<file path="src/rtl/fifo.sv">
// Synchronous single-clock FIFO with registered read data, an empty-state
// write-to-read bypass, and full/empty decoded from the occupancy count.
module fifo #(
  parameter int WIDTH = 8,
  parameter int DEPTH = 16
) (
  input  logic             clk,
  input  logic             rst,
  input  logic             wr,
  input  logic             rd,
  input  logic [WIDTH-1:0] din,
  output logic [WIDTH-1:0] dout,
  output logic             full,
  output logic             empty
);

  localparam int AW = (DEPTH > 1) ? $clog2(DEPTH) : 1;
  localparam logic [AW-1:0] PTR_ONE  = AW'(1);
  localparam logic [AW:0]   CNT_ONE  = (AW + 1)'(1);
  localparam logic [AW:0]   CNT_FULL = (AW + 1)'(DEPTH);

  logic [WIDTH-1:0] r_mem [DEPTH];
  logic [AW-1:0]    r_wptr;
  logic [AW-1:0]    r_rptr;
  logic [AW:0]      r_count;
  logic [WIDTH-1:0] r_dout;

  logic w_full;
  logic w_empty;
  logic w_bypass;
  logic w_do_wr;
  logic w_do_rd;

  assign w_full   = (r_count == CNT_FULL);
  assign w_empty  = (r_count == '0);
  // On an empty FIFO a simultaneous read/write hands din straight to dout.
  assign w_bypass = wr & rd & w_empty;
  assign w_do_rd  = rd & ~w_empty;
  // A full FIFO still accepts a write when the same edge frees a slot.
  assign w_do_wr  = wr & (~w_full | rd) & ~w_bypass;

  // Storage array; contents are not reset.
  always_ff @(posedge clk) begin
    if (w_do_wr) begin
      r_mem[r_wptr] <= din;
    end
  end

  // Pointers, occupancy count and registered read data.
  always_ff @(posedge clk or negedge rst) begin
    if (!rst) begin
      r_wptr  <= '0;
      r_rptr  <= '0;
      r_count <= '0;
      r_dout  <= '0;
    end else begin
      if (w_do_wr) begin
        r_wptr <= r_wptr + PTR_ONE;
      end
      if (w_do_rd) begin
        r_rptr <= r_rptr + PTR_ONE;
        r_dout <= r_mem[r_rptr];
      end else if (w_bypass) begin
        r_dout <= din;
      end
      if (w_do_wr && !w_do_rd) begin
        r_count <= r_count + CNT_ONE;
      end else if (w_do_rd && !w_do_wr) begin
        r_count <= r_count - CNT_ONE;
      end
    end
  end

  assign dout  = r_dout;
  assign full  = w_full;
  assign empty = w_empty;

endmodule

</file>
<file path="config.mk">
export PLATFORM = ihp-sg13g2
export DESIGN_NAME = fifo
export DESIGN_NICKNAME = d
export VERILOG_FILES = /design/src/rtl/fifo.sv
export SDC_FILE = /design/constraint.sdc
export NUM_CORES = 1
export LEC_CHECK = 0
export ABC_AREA = 1
export BUFFER_PORTS_ARGS = -buffer_cell sg13g2_buf_2
export CAP_MARGIN = 20
export CORE_ASPECT_RATIO = 1.4
export CORE_MARGIN = 20
export CORE_UTILIZATION = 60
export CTS_BUF_LIST = sg13g2_buf_4 sg13g2_buf_8 sg13g2_buf_16
export DETAILED_ROUTE_END_ITERATION = 10
export HOLD_SLACK_MARGIN = 0.12
export PLACE_DENSITY_LB_ADDON = 0.1
export SYNTH_ARGS = -nofsm -noshare
export SYNTH_HDL_FRONTEND = slang
export SYNTH_SLANG_ARGS = --single-unit
export TNS_END_PERCENT = 10
</file>
<file path="constraint.sdc">
create_clock -name clk -period 1.6 [get_ports clk]
set_clock_uncertainty 0.1 [all_clocks]
set_input_delay 0.16 -clock clk [delete_from_list [all_inputs] [get_ports clk]]
set_output_delay 0.16 -clock clk [all_outputs]
set_load 0.01 [all_outputs]
</file>
==> results.md, run 1 <==
- Prevailing post-synth register cell: dfrbpq_1
- Total gr overflow: 0
- Yosys warns: 1
- Critical-path top delay cell: dlygate4sd3_1
- Tightest Pin Transition: between 0.3 and 0.4 ns
- Slew Limit Fails: 0
- Hold crit path type: register to register
- Gpl congestion: 0.472
- Reg-to-reg startpoint: r_rptr[0]
- # port buffers: 21
- Largest net degree at the start of global routing: 17
- Worst vdd ir: between 15000 and 20000 uV
- Row cnt: 45
- Clock Root Buffer: buf_8
- DR vias: between 6000 and 7000
- DIE HEIGHT: 214 um
- Die X-Extent: 164 um
- Hold Vio Cnt, Final: 0
- Power per cell area: 1010 nW/um2
- H-Tree Depth: 5
- Count leader, synth: nand2_1
- Setup TNS: 0 ns
- Leakage power: between 400 and 500 nW
- Setup Crit Path Kind: primary input to register
- Clk sinks: 149
- Syn avg cell area: about 16 um2
- Syn Std Cell Area: between 10000 and 15000 um2
- Final setup viols: 0
- Synth top area cells: dfrbpq_1 56%, o21ai_1 9.7%, nand2_1 9.1%
- Cells on worst reg2reg path: 8
- Nets@finish: between 1000 and 1500
- I/O Pins: 22
- Worst reg2reg path endpoint: dout[6]
- Crit path max fanout: 8
- Failing checks: max-fanout violations
- Critical path cell sequence: dlygate4sd3_1, buf_2, inv_4, nor2_2, nand2_2, inv_2, a21oi_2, nor2_2, nand3_1, buf_4, o21ai_1
- Remaining DRCs: 0
- Max incr delay on CP: 0.34 ns
- Core area: 21100 um2
- Hold Crit Start: r_mem[9][0]
- Vias in the first global route: 6109
- Worst-Skew Late Latency: 0.37 ns
- #FFs+latches synth: 149
- Critical path launch point type: primary input
- Worst EP arrival: around 1.7 ns
- Synthesized instance count: 803
- WP data required: 1.73 ns
- CTS Buf Count: 49
- Fmax: 0.656 GHz
- Slew HR: 0.875
- Start point of the critical path: wr
- CTS tree: built
- Tcrit/Tclk final: 0.953
- Clk buf depth: 3
- Hpwl dp: 19.1 mm
- Initial DRC count: 333
- Top cell type by total area after synthesis: dfrbpq_1
- Diode count: 0
- Top post-synthesis cells by count: 163 x nand2_1, 149 x dfrbpq_1, 138 x o21ai_1
- Tap Cells: 0
- All-Layer GR Usage: 0.104
- Max-fanout violation count: 1
- WL final: 26.5 mm
- Post-DRT Antenna Nets: 0
- Share of layout cells above drive strength 1: 0.0991
- Die area: 35100 um2
- Sequential-to-total area share from yosys stat: 0.564
- Min Tclk post-route: 1.52 ns
- 1st-pass router iterations: 4
- WHS Path Cells: 2
- First-pass GRT wire length: 41.3 mm
- Most used cell, CP: nor2_2
- Max_cap viols: 0
- Top-area cell type share of the netlist area: 0.564
- Status: complete, but fails checks
- Initial antenna violation count: 0
- Initial core utilization: 0.614
- Drt wl/cell: approximately 25 um
- Area Growth Syn to Fin: 23.8%
- Worst reg2reg setup slack: 0.10 ns
- Setup crit end kind: register
- Synth cell types: 25
- Avg Vias per Cell: 5.93
- Clock-pin slew on the worst setup and hold paths: ~0.02 ns
- Pwr Total: 16.2 mW
- WHS Endpoint: r_mem[9][0]
- RSZ-0062 raised after global routing: true
## critical path: cells and delay by family
family                 cells  cell delay (ns)
AO/OA/AOI/OAI              2             0.15
buffers and inverters      5             0.69
AND/OR/NAND/NOR            4             0.65
## kinds of logic (layout without fill, tap and decap cells)
logic type | count (synthesis) | count (layout) | synth area share
buffers and inverters | 91 | 221 | 0.0561
XOR/XNOR | 7 | 7 | 0.00785
flip-flops | 149 | 149 | 0.564
AND/OR/NAND/NOR | 368 | 368 | 0.236
other | 1 | 128 | 0.000561
AO/OA/AOI/OAI | 187 | 187 | 0.135
## routing by layer
| layer | routed length [um] | global-route usage | vias to the layer above |
|---|---|---|---|
| Metal5 | 0 | 0 | - |
| Metal4 | 980 | 0.00155 | 0 |
| Metal3 | 10900 | 0.151 | 198 |
| Metal2 | 14600 | 0.276 | 2912 |
| Metal1 | - | - | 3171 |
## registers in the layout (all words and copies together), names as in the netlist
name,cells
dout,8
r_rptr,4
r_count,5
r_mem,128
r_wptr,4
## power by group
group	internal (mW)	total [mW]	switching, mW
registers	7.42	8.06	0.638
clock network	2.98	4.29	1.31
logic	1.56	3.87	2.31
total	12.0	16.2	4.26
## cells in the final DEF, fill, tap and decap left out, types with 6 or more instances in the layout
master / instances
nand2_1: 163
dfrbpq_1: 149
o21ai_1: 138
tiehi: 128
nand3_1: 91
buf_1: 78
nand2b_1: 74
inv_1: 39
buf_2: 37
buf_8: 33
a21oi_1: 24
a22oi_1: 22
buf_16: 16
nor2_1: 13
dlygate4sd3_1: 13
and2_1: 8
xnor2_1: 7
nor2_2: 6
nand2_2: 6
## area by class of cell
class	count	area (um2)
Clock buffer	49	1500
Clock inverter	11	59.9
Fill cell	901	5040
Inverter	31	178
Multi-Input combinational cell	562	4910
Sequential cell	149	7300
Tie cell	128	929
Timing Repair Buffer	130	1140
## stage by stage
stage          setup WS [ns]  instances  utilization  instance area (um2)  hold slack, ns
3_3_place_gp           0.114        986        0.675                14200           0.176
2_1_floorplan          0.331        930            -                13900           0.157
3_5_place_dp          0.0553        986        0.675                14200           0.179
5_1_grt              -0.0121       1060        0.761                16000           0.203
6_report              0.0758       1060        0.761                16000           0.187
4_1_cts               0.0798       1059        0.760                16000           0.187
## how the worst max path moves through the flow
stage / to / depth (start not counted) / slack, ns
floorplan: r_mem[7][7] / 9 / 0.33
global placement: r_mem[1][3] / 11 / 0.11
detailed placement: r_mem[1][4] / 10 / 0.06
CTS: r_mem[8][4] / 11 / 0.08
global route: r_mem[1][4] / 11 / -0.01
finish: r_mem[1][4] / 11 / 0.08
## what timing repair did
action | CTS | global route
hold buffers | 13 | 0
setup endpoints to repair | 0 | 46
gates resized for setup | 0 | 5
endpoints found under the hold margin | 32 | 0
setup buffers | 0 | 1
(Power assumes the default switching activity.)
==> run 2: changes to the inputs <==
--- a/config.mk
+++ b/config.mk
@@ -6,13 +6,13 @@
 export NUM_CORES = 1
 export LEC_CHECK = 0
 export ABC_AREA = 1
-export BUFFER_PORTS_ARGS = -buffer_cell sg13g2_buf_2
 export CAP_MARGIN = 20
 export CORE_ASPECT_RATIO = 1.4
-export CORE_MARGIN = 20
+export CORE_MARGIN = 24
 export CORE_UTILIZATION = 60
 export CTS_BUF_LIST = sg13g2_buf_4 sg13g2_buf_8 sg13g2_buf_16
 export DETAILED_ROUTE_END_ITERATION = 10
+export DONT_BUFFER_PORTS = 1
 export HOLD_SLACK_MARGIN = 0.12
 export PLACE_DENSITY_LB_ADDON = 0.1
 export SYNTH_ARGS = -nofsm -noshare
==> results.md, run 2 (same netlist as run 1, synthesis figures left out) <==
- Die area: 38200 um2
- Final setup viols: 0
- WHS Endpoint: r_mem[1][6]
- Worst-Skew Late Latency: between 0.3 and 0.4 ns
- H-Tree Depth: 5
- Worst reg2reg path endpoint: r_mem[11][7]
- Leakage power: 434 nW
- WHS Path Cells: 2
- Fin cells: 1055
- Critical-path top delay cell: dlygate4sd3_1
- Clock-pin slew on the worst setup and hold paths: 0.02 ns
- Clock Root Buffer: buf_8
- Clk buf depth: 3
- Max reg flops: 128
- Largest net degree at the start of global routing: 22
- Initial antenna violation count: 0
- Initial core utilization: 0.614
- Buf/Inv on CP: 4
- Worst vdd ir: between 20000 and 25000 uV
- Largest register by flop count: r_mem
- DIE HEIGHT: 222 um
- Share of layout cells above drive strength 1: 0.0844
- Fmax: 0.654 GHz
- Max-fanout violation count: 1
- First-pass GRT wire length: 40.7 mm
- Die X-Extent: 172 um
- Final setup margin: 0.0715 ns
- Slew Limit Fails: 0
- Slew HR: 0.882
- Most common cell after layout, fill and taps aside: nand2_1
- Routing usage on Metal3: 0.139
- Power per cell area: 1010 nW/um2
- Switching Fraction: 0.259
- Setup TNS: 0 ns
- Top Family by Delay on Critical Path: buffers and inverters
- Core area: 21100 um2
- Hold crit path type: register to register
- Reg-to-reg startpoint: r_count[0]
- Hold Vio Cnt, Final: 0
- All-Layer GR Usage: 0.0940
- Sequential power share: 0.500
- Total gr overflow: 0
- Row cnt: 45
- P_sw: 4.20 mW
- Nets@finish: 1058
- Setup crit end kind: register
- Failing checks: max-fanout violations
- Crit path max fanout: 8
- Metal2 usage: 0.246
- Tcrit/Tclk final: 0.955
- Worst EP arrival: 1.66 ns
- Clock power frac: 0.263
- Tightest Pin Transition: a little under 0.3 ns
- Critical path cell sequence: dlygate4sd3_1, inv_2, nor2_2, nand2_2, inv_2, a21oi_2, nor3_2, nand2_2, buf_2, o21ai_1
- Hold Crit Start: r_mem[1][6]
- Most frequent cells in the layout: 163 x nand2_1, 149 x dfrbpq_1, 138 x o21ai_1
- Worst reg2reg setup slack: ~0.11 ns
- Diode count: 0
- Util after Layout: 0.761
- Critical path launch point type: primary input
- 1st-pass router iterations: 5
- Total internal power: 12.0 mW
- WL final: 26.5 mm
- Post-DRT Antenna Nets: 0
- DR vias: 6447
- Min Tclk post-route: 1.53 ns
- Drt wl/cell: 25.1 um
- Max_cap viols: 0
- Logic gate share of total power: 0.237
- Most used routing layer: Metal2
- # port buffers: 0
- Avg Vias per Cell: 6.11
- WP data required: approximately 1.7 ns
- Hpwl dp: between 15 and 20 mm
- Initial DRC count: 413
- Gpl congestion: 0.485
- Max incr delay on CP: 0.41 ns
- Metal4 Use GR: 0.00247
- CTS Buf Count: 49
- Area Growth Syn to Fin: 23.8%
- Vias in the first global route: 6190
- Setup WS pre-CTS: 0.0490 ns
- Inst Count DP: 968
- I/O Pins: 22
- Setup Crit Path Kind: primary input to register
- Cells on worst reg2reg path: 9
- Remaining DRCs: 0
- Clk sinks: 149
- CTS tree: built
- Tap Cells: 0
- RSZ-0062 raised after global routing: true
- Status: complete, but fails checks
[run 2: cell types whose count changed in the layout (fill, tap and decap cells not counted), moves of 2 or more]
cell           before  now
buf_1              78   87
buf_2              37   15
buf_4               2    6
buf_8              33   35
dlygate4sd3_1      13   15
[run 2: metal layers]
layer | wire [um] | part of all wire
Metal2 | 14200 | 0.54
Metal3 | 10800 | 0.41
Metal5 | 18 | 0.00068
Metal4 | 1460 | 0.055
[run 2: what timing repair did]
item,4_1_cts,5_1_grt
hold buffers,15,0
setup endpoints to repair,0,72
hold endpoints to repair,138,0
resized for setup,0,6
setup buffers,0,10
[run 2: worst min-delay path: cells and delay by family (launching register included)]
family / cells / cell delay (ns)
and+or+nand+nor: 1 / 0.04
AOI/OAI and AO/OA: 1 / 0.04
DFF: 1 / 0.17
[run 2: power by group through the flow]
stage,Clock (mW),Sequential [mW],Combinational [mW]
4_1_cts,4.27,8.09,3.74
3_3_place_gp,0,8.07,3.50
6_report,4.26,8.09,3.84
5_1_grt,4.44,8.21,4.27
3_5_place_dp,0,8.12,3.61
2_1_floorplan,0,7.86,2.66
[run 2: worst max-delay path by stage]
stage	start	to	slack, ns	cells after the start
floorplan	r_count[2]	r_mem[7][7]	0.33	9
global route	wr	r_mem[13][4]	-0.02	10
finish	wr	r_mem[11][7]	0.07	10
detailed placement	r_count[2]	r_mem[6][4]	0.05	11
global placement	r_count[2]	r_mem[6][0]	0.12	11
CTS	r_count[2]	r_mem[6][0]	0.01	11
[run 2: metrics by stage]
step | power, mW | hold slack [ns] | area (um2)
after global placement | 11.6 | 0.171 | 14100
after floorplan | 10.5 | 0.157 | 13900
after detailed placement | 11.7 | 0.171 | 14100
after CTS | 16.1 | 0.180 | 15900
final | 16.2 | 0.186 | 16000
after global routing | 16.9 | 0.201 | 16000
[run 2: cell type report]
class | count | area (um2)
fillers | 885 | 5040
flip-flops and latches | 149 | 7300
inverters | 31 | 174
clock inverters | 11 | 59.9
repair buffers | 125 | 1150
multi-input cells | 562 | 4910
tie cells | 128 | 929
clock buffers | 49 | 1500
==> run 3: changes to the inputs <==
--- a/config.mk
+++ b/config.mk
@@ -6,14 +6,14 @@
 export NUM_CORES = 1
 export LEC_CHECK = 0
 export ABC_AREA = 1
-export CAP_MARGIN = 20
+export CELL_PAD_IN_SITES_DETAIL_PLACEMENT = 1
+export CELL_PAD_IN_SITES_GLOBAL_PLACEMENT = 1
 export CORE_ASPECT_RATIO = 1.4
 export CORE_MARGIN = 24
-export CORE_UTILIZATION = 60
+export CORE_UTILIZATION = 50
 export CTS_BUF_LIST = sg13g2_buf_4 sg13g2_buf_8 sg13g2_buf_16
 export DETAILED_ROUTE_END_ITERATION = 10
 export DONT_BUFFER_PORTS = 1
-export HOLD_SLACK_MARGIN = 0.12
 export PLACE_DENSITY_LB_ADDON = 0.1
 export SYNTH_ARGS = -nofsm -noshare
 export SYNTH_HDL_FRONTEND = slang
==> results.md, run 3 (same netlist as run 1, synthesis figures left out) <==
- Core area: 25200 um2
- CTS Buf Count: 49
- Max reg flops: 128
- Critical-path top delay cell: dfrbpq_1
- Status: complete, but fails checks
- Hold Vio Cnt, Final: 0
- First-pass GRT wire length: 44.2 mm
- Hold crit path type: primary input to register
- Initial core utilization: 0.514
- Failing checks: max-fanout violations
- WP data required: 1.73 ns
- Largest register by flop count: r_mem
- Critical path launch point type: register
- Tap Cells: 0
- Setup Crit Path Kind: register to register
- Gpl congestion: 0.497
- Min Tclk post-route: approximately 1.5 ns
- Detail Route Metal4 WL: 1.13 mm
- Fillcell total: 1656
- Share of layout cells above drive strength 1: 0.0861
- Initial DRC count: 309
- DR vias: slightly above 6000
- DP Area: between 10000 and 15000 um2
- Metal3 routed WL: 11.0 mm
- Most frequent cells in the layout: 163 x nand2_1, 149 x dfrbpq_1, 138 x o21ai_1
- Post-DRT Antenna Nets: 0
- Critical path cell sequence: nor2_2, nand3_1, nand2_2, inv_2, a21oi_2, inv_2, nand3_1, buf_1, nand2_1, o21ai_1
- Clk sinks: 149
- Worst vdd ir: roughly 13000 uV
- Vias in the first global route: 6352
- # port buffers: 0
- Leakage power: 572 nW
- Avg Vias per Cell: 6.02
- H-Tree Depth: 5
- Die area: between 40000 and 50000 um2
- Fmax: 0.658 GHz
- WL final: 28.5 mm
- Max-fanout violation count: 1
- Setup TNS: 0 ns
- All-Layer GR Usage: 0.0877
- Die X-Extent: 184 um
- I/O Pins: 22
- Remaining DRCs: 0
- CTS tree: built
- Power per cell area: 1020 nW/um2
- Most common cell after layout, fill and taps aside: nand2_1
- Metal2 wire length: 16.4 mm
- Diode count: 0
- Crit path max fanout: 8
- 1st-pass router iterations: 4
- Post-route cell area: 15800 um2
- Clock-pin slew on the worst setup and hold paths: 0.03 ns
- Nets@finish: 1037
- Slew Limit Fails: 0
- Hpwl dp: 20.8 mm
- Tcrit/Tclk final: 0.950
- Tightest Pin Transition: 0.298 ns
- Row cnt: between 40 and 50
- Max_cap viols: 0
- Worst-Skew Late Latency: roughly 0.37 ns
- Setup crit end kind: register
- DIE HEIGHT: ~240 um
- Area Growth Syn to Fin: 22.1%
- Initial antenna violation count: 0
- Total gr overflow: 0
- Max incr delay on CP: 0.20 ns
- Final setup viols: 0
- Largest net degree at the start of global routing: 22
- Clock Root Buffer: buf_8
- Clk buf depth: 3
- Worst EP arrival: 1.65 ns
- Drt wl/cell: 27.5 um
- Pwr Total: ~16 mW
- Slew HR: 0.881
[run 3: cell count changes in the layout (fill, tap and decap cells not counted), sizes merged]
cell | before | now
buf | 159 | 141
dlygate4sd3 | 15 | 12
[run 3: cell type report]
type,instances,area (um2),area share
repair buffers,104,920,0.0582
inverters,31,178,0.0113
clock buffers,49,1500,0.0952
multi-input cells,562,4910,0.311
flip-flops and latches,149,7300,0.462
clock inverters,11,59.9,0.00379
tie cells,128,929,0.0588
[run 3: per-stage QoR]
stage	worst slack, ns	utilization	cells	hold slack [ns]
global route	-0.0375	0.628	1034	0.0497
finish	0.0807	0.628	1034	0.0274
floorplan	0.331	-	930	0.157
detailed placement	0.0500	0.555	957	0.175
CTS	0.0345	0.625	1029	0.0106
global placement	0.141	0.555	957	0.172
[run 3: power by group]
group	switching, mW	internal [mW]	total [mW]
Combinational	2.24	1.51	3.75
Sequential	0.711	7.42	8.13
Clock	1.31	2.98	4.29
Total	4.27	11.9	16.2
[run 3: path summary, 6_finish.rpt]
check                      slack [ns]        start  cells after the start      endpoint
max                              0.08   r_count[2]                     10  r_mem[12][1]
min                              0.03           rd                      5    r_count[3]
max reg2reg                      0.08   r_count[2]                     10  r_mem[12][1]
min reg2reg                      0.19  r_mem[0][5]                      2   r_mem[0][5]
max in group asynchronous        0.27          rst                      4       dout[4]
min in group asynchronous        0.27          rst                      1     r_wptr[3]
[run 3: timing repair]
item                                    4_1_cts  5_1_grt
resized for setup                             0       18
hold buffers                                 12        0
setup buffers                                 0        2
endpoints found under the setup margin        0      122
hold endpoints to repair                     52        0
[run 3: routing by layer]
layer,up-vias,share of wire,GRT usage
Metal1,3128,-,-
Metal2,2939,0.58,0.240
Metal3,154,0.38,0.120
Metal4,2,0.040,0.00331
Metal5,-,0.00032,0
[run 3: critical path, delay by kind of cell, from the launching register on]
kind | cells | cell delay, ns
AO/OA/AOI/OAI | 2 | 0.20
AND/OR/NAND/NOR | 5 | 0.54
buffers and inverters | 3 | 0.35
flip-flops | 1 | 0.20
